<file path="src/rtl/mem_req_ctrl.sv">
// mem_req_ctrl: request sequencer in front of a synchronous single-port memory.
// Takes one read or write at a time over a valid/ready request channel.
// It drives the memory pins from registers, so read and write are never high together.
// Read data comes back on a valid/ready response channel.
// A read to an address >= DEPTH returns rsp_err=1 and rsp_rdata=0.
// A write to an address >= DEPTH is dropped without touching the memory.
// Optional feature macro: MEMCTL_INIT_EN. When it is defined, the controller runs a
// post-reset sweep that writes INIT_VALUE to every location before it accepts requests.
module mem_req_ctrl #(
  parameter int                    ADDR_WIDTH = 5,
  parameter int                    DATA_WIDTH = 8,
  parameter int                    DEPTH      = 32,
  parameter logic [DATA_WIDTH-1:0] INIT_VALUE = '0
) (
  input  logic                  clk,
  input  logic                  rst_,
  input  logic                  req_valid,
  output logic                  req_ready,
  input  logic                  req_wr,
  input  logic [ADDR_WIDTH-1:0] req_addr,
  input  logic [DATA_WIDTH-1:0] req_wdata,
  output logic                  rsp_valid,
  input  logic                  rsp_ready,
  output logic [DATA_WIDTH-1:0] rsp_rdata,
  output logic                  rsp_err,
  output logic                  init_done,
  output logic                  mem_read,
  output logic                  mem_write,
  output logic [ADDR_WIDTH-1:0] mem_addr,
  output logic [DATA_WIDTH-1:0] mem_data_in,
  input  logic [DATA_WIDTH-1:0] mem_data_out
);

  if (DEPTH < 1 || DEPTH > (1 << ADDR_WIDTH) || $bits(INIT_VALUE) != DATA_WIDTH) begin : g_bad_params
    $error("mem_req_ctrl: DEPTH must lie in 1..2**ADDR_WIDTH and INIT_VALUE must be DATA_WIDTH wide");
  end

  typedef enum logic [2:0] {
    IDLE  = 3'd0,
    WR    = 3'd1,
    RD    = 3'd2,
    RDCAP = 3'd3,
`ifdef MEMCTL_INIT_EN
    RSP   = 3'd4,
    INIT  = 3'd5
`else
    RSP   = 3'd4
`endif
  } state_t;

`ifdef MEMCTL_INIT_EN
  localparam state_t RESET_STATE = INIT;
`else
  localparam state_t RESET_STATE = IDLE;
`endif

  // One extra bit so that DEPTH == 2**ADDR_WIDTH is representable.
  localparam logic [ADDR_WIDTH:0] DEPTH_L = (ADDR_WIDTH+1)'(DEPTH);

  state_t                state, nx_state;
  logic                  nx_mem_read, nx_mem_write;
  logic [ADDR_WIDTH-1:0] nx_mem_addr;
  logic [DATA_WIDTH-1:0] nx_mem_data_in, nx_rsp_rdata;
  logic                  nx_rsp_err;
  logic                  in_range;
`ifdef MEMCTL_INIT_EN
  logic [ADDR_WIDTH:0]   init_cnt, nx_init_cnt;
`endif

  assign in_range = ({1'b0, req_addr} < DEPTH_L);

  // Next state and next values of every registered output; memory pins default to idle/hold.
  always_comb begin
    nx_state       = state;
    nx_mem_read    = 1'b0;
    nx_mem_write   = 1'b0;
    nx_mem_addr    = mem_addr;
    nx_mem_data_in = mem_data_in;
    nx_rsp_rdata   = rsp_rdata;
    nx_rsp_err     = rsp_err;
`ifdef MEMCTL_INIT_EN
    nx_init_cnt    = init_cnt;
`endif
    case (state)
`ifdef MEMCTL_INIT_EN
      INIT: begin
        if (init_cnt == DEPTH_L) begin
          nx_state = IDLE;
        end else begin
          nx_mem_write   = 1'b1;
          nx_mem_addr    = init_cnt[ADDR_WIDTH-1:0];
          nx_mem_data_in = INIT_VALUE;
          nx_init_cnt    = init_cnt + (ADDR_WIDTH+1)'(1);
        end
      end
`endif
      IDLE: begin
        if (req_valid && req_ready) begin
          if (!in_range) begin
            // Out-of-range write is dropped; out-of-range read answers with an error.
            if (!req_wr) begin
              nx_state     = RSP;
              nx_rsp_err   = 1'b1;
              nx_rsp_rdata = '0;
            end
          end else begin
            nx_mem_addr = req_addr;
            if (req_wr) begin
              nx_state       = WR;
              nx_mem_write   = 1'b1;
              nx_mem_data_in = req_wdata;
            end else begin
              nx_state    = RD;
              nx_mem_read = 1'b1;
            end
          end
        end
      end
      WR:    nx_state = IDLE;
      RD:    nx_state = RDCAP;
      RDCAP: begin
        // Memory updated data_out on the edge that ended RD.
        nx_rsp_rdata = mem_data_out;
        nx_rsp_err   = 1'b0;
        nx_state     = RSP;
      end
      RSP: begin
        if (rsp_ready) nx_state = IDLE;
      end
      default: nx_state = IDLE;
    endcase
  end

  // State and output registers; reset clears everything, including any in-flight transaction.
  always_ff @(posedge clk or negedge rst_) begin
    if (!rst_) begin
      state       <= RESET_STATE;
      req_ready   <= 1'b0;
      rsp_valid   <= 1'b0;
      rsp_rdata   <= '0;
      rsp_err     <= 1'b0;
      init_done   <= 1'b0;
      mem_read    <= 1'b0;
      mem_write   <= 1'b0;
      mem_addr    <= '0;
      mem_data_in <= '0;
`ifdef MEMCTL_INIT_EN
      init_cnt    <= '0;
`endif
    end else begin
      state       <= nx_state;
      req_ready   <= (nx_state == IDLE);
      rsp_valid   <= (nx_state == RSP);
      rsp_rdata   <= nx_rsp_rdata;
      rsp_err     <= nx_rsp_err;
      mem_read    <= nx_mem_read;
      mem_write   <= nx_mem_write;
      mem_addr    <= nx_mem_addr;
      mem_data_in <= nx_mem_data_in;
`ifdef MEMCTL_INIT_EN
      init_cnt    <= nx_init_cnt;
      init_done   <= (nx_state != INIT);
`else
      init_done   <= 1'b1;
`endif
    end
  end

endmodule

</file>
<file path="config.mk">
export PLATFORM = ihp-sg13g2
export DESIGN_NAME = mem_req_ctrl
export DESIGN_NICKNAME = d
export VERILOG_FILES = /design/src/rtl/mem_req_ctrl.sv
export SDC_FILE = /design/constraint.sdc
export NUM_CORES = 1
export LEC_CHECK = 0
export ABC_AREA = 0
export CORE_AREA = 20 20 83 86
export DETAILED_ROUTE_END_ITERATION = 10
export DIE_AREA = 0 0 103 106
export DONT_BUFFER_PORTS = 1
export PLACE_DENSITY = 0.76
export REMOVE_ABC_BUFFERS = 1
export SLEW_MARGIN = 30
export SYNTH_ARGS = -nofsm -noshare
export SYNTH_HDL_FRONTEND = slang
export SYNTH_SLANG_ARGS = --single-unit
</file>
<file path="constraint.sdc">
create_clock -name clk -period 0.94 [get_ports clk]
set_input_delay 0.188 -clock clk [delete_from_list [all_inputs] [get_ports clk]]
set_output_delay 0.188 -clock clk [all_outputs]
set_load 0.03 [all_outputs]
</file>
Word-level counts from Yosys, hierarchy flattened
Cells that the tools add are included.
Widths: inputs -> output; s select.

cells by class
  equality and inequality tests = 4
  mux-type cells = 10
  reductions and logical operators = 5

operator list
  kind                count
  $pmux 3 s4          1
  $eq 3x2->1 const B  2
  $eq 3x3->1 const B  2
  $logic_not 3->1     2
  $mux 1              6
  $mux 3              2
  $reduce_and 3->1    1
  $mux 2              1
  $reduce_and 2->1    1
  $logic_and 1x1->1   1

word-level totals
  bits in registers = 29
  input bits = 26
  output and inout port bits = 27
  word-level logic and storage cells = 28

Logic depth before layout (Yosys ltp)
Gate-level depths: netlist (run 1).

  depth in word-level cells = 4
  gate-level depth with buffers = 4
  gate-level depth less buffers = 3

Worst setup path before layout (run 1)
No wires, ideal clock.

  kind = reg-to-reg
  start = register, netlist name rsp_valid
  end = register mem_addr[0]
  library setup time = 0.122 ns
  arrival time = 0.825 ns
  data required time = 0.818 ns
  setup slack = -0.007 ns
  cell stages (with the launch flop) = 4
  buffers on the path = 0
  clock period less this slack = 0.947 ns
  cell sequence = dfrbpq_1 > or2_1 > nor3_2 > mux2_1

RTL lines
  what                    line  RTL
  end signal: assignment  158   mem_addr <= nx_mem_addr;
  end: declaration        29    output logic [ADDR_WIDTH-1:0] mem_addr,

Worst setup path in the final report (run 1)
  start = register state[1]
  end = register mem_data_in[0]

between the ends
  longest elaborated chain between the ends = 2

RTL lines
  what                               line  RTL
  start: declaration                 60    state_t state, nx_state;
  start signal: assignment           151   state <= nx_state;
  $logic_not 3->1                    84    case (state)
  $reduce_and 3->1 (no source line)  n/a
  end signal: assignment             159   mem_data_in <= nx_mem_data_in;
  end: declaration                   30    output logic [DATA_WIDTH-1:0] mem_data_in,

No other way between the ends.
A chain may end at the register's enable or synchronous reset.

==> results of run 1 <==
## report_power, final
| group | switching, mW | internal, mW | total, mW |
|---|---|---|---|
| sequential | 0.664 | 2.33 | 3.00 |
| combinational | 0.187 | 0.384 | 0.571 |
| clock | 0.218 | 0.107 | 0.325 |
## through the flow
step | total power [mW] | setup TNS, ns | cells
after CTS | 3.92 | 0 | 77
after global placement | 3.60 | 0 | 72
after detailed placement | 3.62 | 0 | 72
final | 3.89 | 0 | 77
after global routing | 4.05 | 0 | 77
after floorplan | 3.40 | -0.343 | 67
## sequential cells by signal, indices dropped and copies added (netlist names)
name         cells
init_done        1
mem_addr         5
mem_data_in      8
mem_read         1
mem_write        1
req_ready        1
rsp_rdata        8
rsp_valid        1
state            2
## routing by layer
| layer | up-vias | track usage | part of all wire |
|---|---|---|---|
| Metal5 | - | 0 | 0 |
| Metal4 | 0 | 0 | 0.0054 |
| Metal2 | 213 | 0.109 | 0.56 |
| Metal3 | 2 | 0.0635 | 0.44 |
| Metal1 | 275 | - | - |
## logic make-up after synthesis
| group | after synthesis | share of synthesized area |
|---|---|---|
| buffers and inverters | 5 | 0.0196 |
| other | 2 | 0.00746 |
| AND/OR/NAND/NOR | 11 | 0.0588 |
| flip-flops | 28 | 0.705 |
| multiplexers | 21 | 0.196 |
| AO/OA/AOI/OAI | 2 | 0.0131 |
## final timing paths
| check | startpoint | end | cells past startpoint |
|---|---|---|---|
| setup / recovery | state[1]$_DFF_PN0_ | mem_data_in[0]$_DFFE_PN0P_ | 4 |
| min in group clk | req_wr | state[0]$_DFF_PN0_ | 1 |
| hold / removal | rst_ | mem_addr[0]$_DFFE_PN0P_ | 0 |
| max in group asynchronous | rst_ | mem_data_in[7]$_DFFE_PN0P_ | 0 |
| setup reg to reg | state[1]$_DFF_PN0_ | mem_data_in[0]$_DFFE_PN0P_ | 4 |
| hold reg to reg | state[0]$_DFF_PN0_ | rsp_valid$_DFF_PN0_ | 2 |
## synthesized netlist by cell type (2+ instances only)
cell type / instances
dfrbpq_1: 28
mux2_1: 21
inv_1: 3
a21o_1: 2
nor2b_1: 2
## layout make-up
class | count | area (um2) | area share
tie | 2 | 14.5 | 0.00711
multi-input combinational | 34 | 524 | 0.257
timing repair buffer | 5 | 67.1 | 0.0329
inverter | 3 | 16.3 | 0.00800
sequential | 28 | 1370 | 0.673
clock buffer | 5 | 45.4 | 0.0222
## worst reg2reg max path, stage by stage, from the launching register on
cell,delay (ns)
dfrbpq_2,0.21
or2_1,0.12
or4_1,0.20
buf_8,0.11
mux2_1,0.13
## timing repair
action	CTS	global route
endpoints found under the setup margin	6	7
hold buffers	0	0
gates cloned	0	0
pin swaps	0	1
gates resized for setup	1	3
==> metrics.cfg, run 1 <==
[outcome]
status = completed

[sta]
fmax_mhz = 1120
setup_viol = 0
setup_slack_ns = 0.0502
fin_crit_sh = 0.947
worst_slew_pin_slew_ns = 0.178
period_minus_slack_ns = 0.890
rsz0062_at_grt = no
final_max_slew_viol_count = 0
fanout_violations = 0
hold_ws_ns = 0.0720
max_slew_margin = 0.929
finalHoldViolCount = 0
fin_skew_ns = 0.00739

[worst_setup_path]
endpoint_kind = flip-flop
ff2ff_setup_slack_ns = 0.05
crit_chain = or2_1 -> or4_1 -> buf_8 -> mux2_1
slowest_stage = dfrbpq_2
worst-path-buf-inv = 1
crit_fanout = 8
cp.required_ns = 1.03
cpPeakStageDelay_ns = 0.21
cp.arrival_ns = 0.98
worstSetupPathType = reg -> reg
start_kind = flip-flop
critPathTopFamily = simple AND/OR/NAND/NOR gates

[final_layout]
fill_cells = 190
fin_util = 0.541
postLayoutCellArea_um2 = 2040
final_cell_mix = dfrbpq_1, mux2_1, buf_2
final_common_cell = dfrbpq_1
area_growth_pct = 4.94
fin_nets = 105
drive_gt1_frac = 0.156
diodes = 0

[yosys]
ys_ff_latch = 28
yosysUniqueCellTypes = 18
postSynthAreaPerCell_um2 = 28.2
ys_seq_area_frac = 0.705
netlist_area_um2 = 1950
netlist.area_leader.share = 0.705
synth_area_leader_cell = dfrbpq_1
yosysWarnings = 1
synth_cells = 69
ys.flop_type = dfrbpq_1
synthTopCellsByArea = dfrbpq_1, mux2_1, a21o_1

[routing]
detail-route-antenna-nets = 0
routed_wl_mm = 3.12
wl_per_cell_um = 40.5
vias = 490
vias_per_cell = 6.36
dr_wl_metal3_mm = 1.36
dr_wl_metal4_um = 17
dr.pass1.iters = 2
drc_errors = 0
drtIter0Drc = 11
wl_metal2_mm = 1.74

[global_route]
antenna_found_initial = 0
grt_max_degree = 29
groute.usage.overall = 0.0414
grt_pass1_vias = 530
grt_pass1_wl_mm = 4.39
gr-total-overflow = 0

[clocking]
clkLatencyLatePin_ns = 0.21
root_buffer = buf_2
clockBufferDepth = 2
path_clk_slew_ns = 0.08
post-cts-setup-buffers = 0
cts.sinks = 28
cts-buffers-inserted = 5
cts_tree = done
htree_num_levels = 2

[placed_design]
portBuffers = 0
place_hpwl_mm = 2.55
postPlaceCellArea_um2 = 1980
gp_congestion = 0.546
dp_slack_ns = 0.0169

[power]
leakage_nw = 121
p_per_area_nw_per_um2 = 1910
vdd_drop_max_v = 0.00786

[run]
max_cap_violations = 0

[floorplan]
tapCellCount = 0
ioPinCount = 53
die-width_um = 103
row_count = 16
die-area_um2 = 10900
design.core.area_um2 = 3770
die_y_um = 106
initial_utilization = 0.515

[hold_path]
hp-class = in -> async

(Power assumes the default switching activity.)
==> run 2: changes to the inputs <==
SETUP_SLACK_MARGIN = 0.5   (was unset)
==> metrics.cfg, run 2 (synthesized netlist as in run 1, its figures left out) <==
[power]
total_power_mw = 4.17
leakage_nw = 113
vdd_drop_max_v = 0.00739
p_per_area_nw_per_um2 = 1860

[final_layout]
final_common_cell = dfrbpq_2
final_cells = 89
area_growth_pct = 15.6
postLayoutCellArea_um2 = 2250
fin_nets = 117
drive_gt1_frac = 0.461
fin_util = 0.596
diodes = 0
final_cell_mix = dfrbpq_2, mux2_1, buf_1
top_regs = mem_data_in: 8 flops, rsp_rdata: 8 flops, mem_addr: 5 flops

[floorplan]
initial_utilization = 0.515
die-width_um = 103
row_count = 16
ioPinCount = 53
design.core.area_um2 = 3770
die_y_um = 106
die-area_um2 = 10900
tapCellCount = 0

[worst_setup_path]
crit_chain = or2_1 -> or4_1 -> buf_8 -> mux2_1
crit_fanout = 8
worst-path-buf-inv = 1
critPathTopFamily = simple AND/OR/NAND/NOR gates
endpoint_kind = flip-flop
worstSetupPathType = reg -> reg
cp.arrival_ns = 0.98
cp.required_ns = 1.03
slowest_stage = dfrbpq_2
start_kind = flip-flop
ff2ff_setup_slack_ns = 0.05
cpPeakStageDelay_ns = 0.21

[placed_design]
gp_congestion = 0.546
portBuffers = 0
postPlaceCellArea_um2 = 1980
dp_cells = 72
place_hpwl_mm = 2.55
dp_slack_ns = 0.0169

[sta]
setup_viol = 0
period_minus_slack_ns = 0.892
rsz0062_at_grt = yes
fanout_violations = 0
setup_slack_ns = 0.0481
hold_ws_ns = 0.0680
max_slew_margin = 0.936
worst_slew_pin_slew_ns = 0.161
fin_crit_sh = 0.949
finalHoldViolCount = 0
final_max_slew_viol_count = 0
setup_tns_ns = 0
fin_skew_ns = 0.0119
fmax_mhz = 1120

[global_route]
grt_pass1_vias = 568
groute.usage.overall = 0.0451
gr-total-overflow = 0
grt_pass1_wl_mm = 4.82
grt_max_degree = 29
antenna_found_initial = 0

[hold_path]
hp-class = in -> async

[routing]
drc_errors = 0
wl_per_cell_um = 38.3
vias_per_cell = 6.02
routed_wl_mm = 3.41
dr.pass1.iters = 4
detail-route-antenna-nets = 0
drtIter0Drc = 25
vias = 536

[clocking]
cts.sinks = 28
htree_num_levels = 2
root_buffer = buf_2
clkLatencyLatePin_ns = 0.21
cts_tree = done
ctsHoldBuffers = 0
path_clk_slew_ns = 0.08
clockBufferDepth = 2
cts-buffers-inserted = 5

[run]
max_cap_violations = 0

[outcome]
status = completed

[run 2: cell count changes in the layout (fill, tap and decap cells not counted), moves of 2 or more]
cell      before  now
dfrbpq_2       1   23
dfrbpq_1      27    5
buf_4          2    0
buf_1          2   11
buf_8          1    5
[run 2: where the power goes]
| part | switching (mW) | internal (mW) |
|---|---|---|
| combinational | 0.242 | 0.516 |
| clock | 0.218 | 0.107 |
| sequential | 0.669 | 2.42 |
| total | 1.13 | 3.04 |
[run 2: worst reg2reg max path: cells and delay by family (launching register included)]
kind,cells,stage delay (ns)
simple gates,2,0.32
flops,1,0.21
mux,1,0.13
buf+inv,1,0.10
[run 2: path summary, 6_finish.rpt]
check / startpoint / endpoint / cells past startpoint
max: rsp_valid$_DFF_PN0_ / mem_data_in[0]$_DFFE_PN0P_ / 4
min: rst_ / mem_addr[0]$_DFFE_PN0P_ / 0
max reg2reg: rsp_valid$_DFF_PN0_ / mem_data_in[0]$_DFFE_PN0P_ / 4
min reg2reg: mem_data_in[6]$_DFFE_PN0P_ / mem_data_in[6]$_DFFE_PN0P_ / 1
max in group asynchronous: rst_ / mem_data_in[7]$_DFFE_PN0P_ / 0
min in group clk: req_wr / state[0]$_DFF_PN0_ / 1
[run 2: per-layer routing]
metal	up-vias	wire [um]	global-route usage
Metal5	-	0	0
Metal4	0	42	0
Metal3	4	1370	0.0635
Metal2	234	2000	0.126
Metal1	298	-	-
[run 2: layout make-up]
cell class | count | area [um2]
fill | 176 | 1530
sequential | 28 | 1410
multi-input combinational | 34 | 546
timing repair buffer | 17 | 207
clock buffer | 5 | 45.4
inverter | 3 | 21.8
tie | 2 | 14.5
[run 2: what timing repair did]
item,in CTS,in global routing
resized for setup,36,4
gates cloned,0,0
setup buffers,9,3
endpoints found under the setup margin,53,53
pin swaps,3,2
==> run 3: changes to the inputs <==
CORE_AREA = 18 18 81 84   (was 20 20 83 86)
DIE_AREA = 0 0 99 102   (was 0 0 103 106)
==> metrics.cfg, run 3 (synthesized netlist as in run 1, its figures left out) <==
[floorplan]
tapCellCount = 0
die-area_um2 = 10100
die_y_um = 102
die-width_um = 99
ioPinCount = 53
design.core.area_um2 = 4010
row_count = 17
initial_utilization = 0.485

[placed_design]
postPlaceCellArea_um2 = 1980
place_hpwl_mm = 2.60
dp_cells = 74
portBuffers = 0
dp_slack_ns = 0.0158
gp_congestion = 0.513

[power]
p_per_area_nw_per_um2 = 1840
leakage_nw = 126
combPwrFrac = 0.195
power_frac_seq = 0.729
p_int_mw = 3.09
vdd_drop_max_v = 0.00606
p_sw_frac = 0.269
total_power_mw = 4.23
power_frac_clock = 0.076
power_switching_mw = 1.14

[routing]
wl_per_cell_um = 39.1
detail-route-antenna-nets = 0
drtIter0Drc = 33
vias_per_cell = 6.10
drc_errors = 0
routed_wl_mm = 3.40
vias = 531
dr.pass1.iters = 4

[global_route]
antenna_found_initial = 0
gr-total-overflow = 0
groute.usage.overall = 0.0488
grt_max_degree = 29
grt_pass1_wl_mm = 4.90
grt_pass1_vias = 592

[sta]
setup_viol = 0
max_slew_margin = 0.935
fin_crit_sh = 0.957
finalHoldViolCount = 0
setup_slack_ns = 0.0406
period_minus_slack_ns = 0.899
fmax_mhz = 1110
fanout_violations = 0
fin_skew_ns = 0.00759
final_max_slew_viol_count = 0
rsz0062_at_grt = yes
worst_slew_pin_slew_ns = 0.162

[outcome]
status = completed

[final_layout]
area_growth_pct = 17.8
final_common_cell = dfrbpq_2
diodes = 0
top_regs = mem_data_in: 8 flops, rsp_rdata: 8 flops, mem_addr: 5 flops
fin_util = 0.571
fin_nets = 115
final_cells = 87
final_cell_mix = dfrbpq_2, mux2_1, buf_2
postLayoutCellArea_um2 = 2290
drive_gt1_frac = 0.517

[hold_path]
hp-class = in -> async

[worst_setup_path]
reg2reg_depth = 4
start_kind = flip-flop
worstSetupPathType = reg -> reg
cp.arrival_ns = 0.99
crit_fanout = 7
endpoint_kind = flip-flop
regToRegStartpoint = req_ready$_DFF_PN0_
reg2reg_to = mem_data_in[7]$_DFFE_PN0P_
ff2ff_setup_slack_ns = 0.04
cp.required_ns = 1.03

[clocking]
path_clk_slew_ns = 0.07
htree_num_levels = 2
cts_tree = done
clockBufferDepth = 2
cts.sinks = 28
cts-buffers-inserted = 5
clkLatencyLatePin_ns = 0.20
root_buffer = buf_2

[run]
max_cap_violations = 0

run 3: cell types whose count changed in the layout (fill, tap and decap cells not counted), sizes merged:
cell,previous run,this run
buf,22,20
run 3: area by class of cell:
type                            instances  area [um2]
Inverter                                3        21.8
Clock buffer                            5        45.4
Multi-Input combinational cell         34         546
Sequential cell                        28        1410
Timing Repair Buffer                   15         252
Tie cell                                2        14.5
Fill cell                             199        1720
run 3: through the flow:
step           hold slack (ns)  setup TNS, ns
2_1_floorplan            0.285         -0.343
6_report                0.0780              0
4_1_cts                 0.0792              0
3_5_place_dp             0.302              0
5_1_grt                 0.0497       -0.00546
3_3_place_gp             0.300              0
run 3: how the worst max path moves through the flow:
stage	slack (ns)	end	depth (start not counted)	start
2_1_floorplan	-0.04	mem_data_in[0]$_DFFE_PN0P_	3	rsp_valid$_DFF_PN0_
3_3_place_gp	0.06	mem_data_in[3]$_DFFE_PN0P_	4	state[1]$_DFF_PN0_
3_5_place_dp	0.02	mem_data_in[5]$_DFFE_PN0P_	4	state[1]$_DFF_PN0_
4_1_cts	0.06	mem_data_in[7]$_DFFE_PN0P_	4	rsp_valid$_DFF_PN0_
5_1_grt	-0.004	mem_data_in[7]$_DFFE_PN0P_	4	rsp_valid$_DFF_PN0_
6_report	0.04	mem_data_in[7]$_DFFE_PN0P_	4	req_ready$_DFF_PN0_
run 3: power by group through the flow:
stage	registers (mW)	logic [mW]	clock network, mW
2_1_floorplan	2.96	0.436	0
3_3_place_gp	3.04	0.558	0
3_5_place_dp	3.05	0.576	0
4_1_cts	3.09	0.702	0.337
5_1_grt	3.13	0.890	0.375
6_report	3.08	0.826	0.321
run 3: critical path, stage by stage, from the launching register on:
cell	delay, ns
dfrbpq_1	0.20
nand2_1	0.10
or4_1	0.25
buf_8	0.11
mux2_1	0.13
run 3: timing repair:
item	in CTS	in global routing
setup endpoints to repair	53	53
setup buffers	6	2
pin swaps	3	2
gates resized for setup	33	14
gates cloned	0	0
hold buffers	0	0
run 3: per-layer routing:
metal / vias up / routed length [um] / global-route usage
Metal4: 0 / 49 / 0
Metal5: - / 0 / 0
Metal3: 2 / 1180 / 0.0609
Metal1: 294 / - / -
Metal2: 235 / 2180 / 0.143
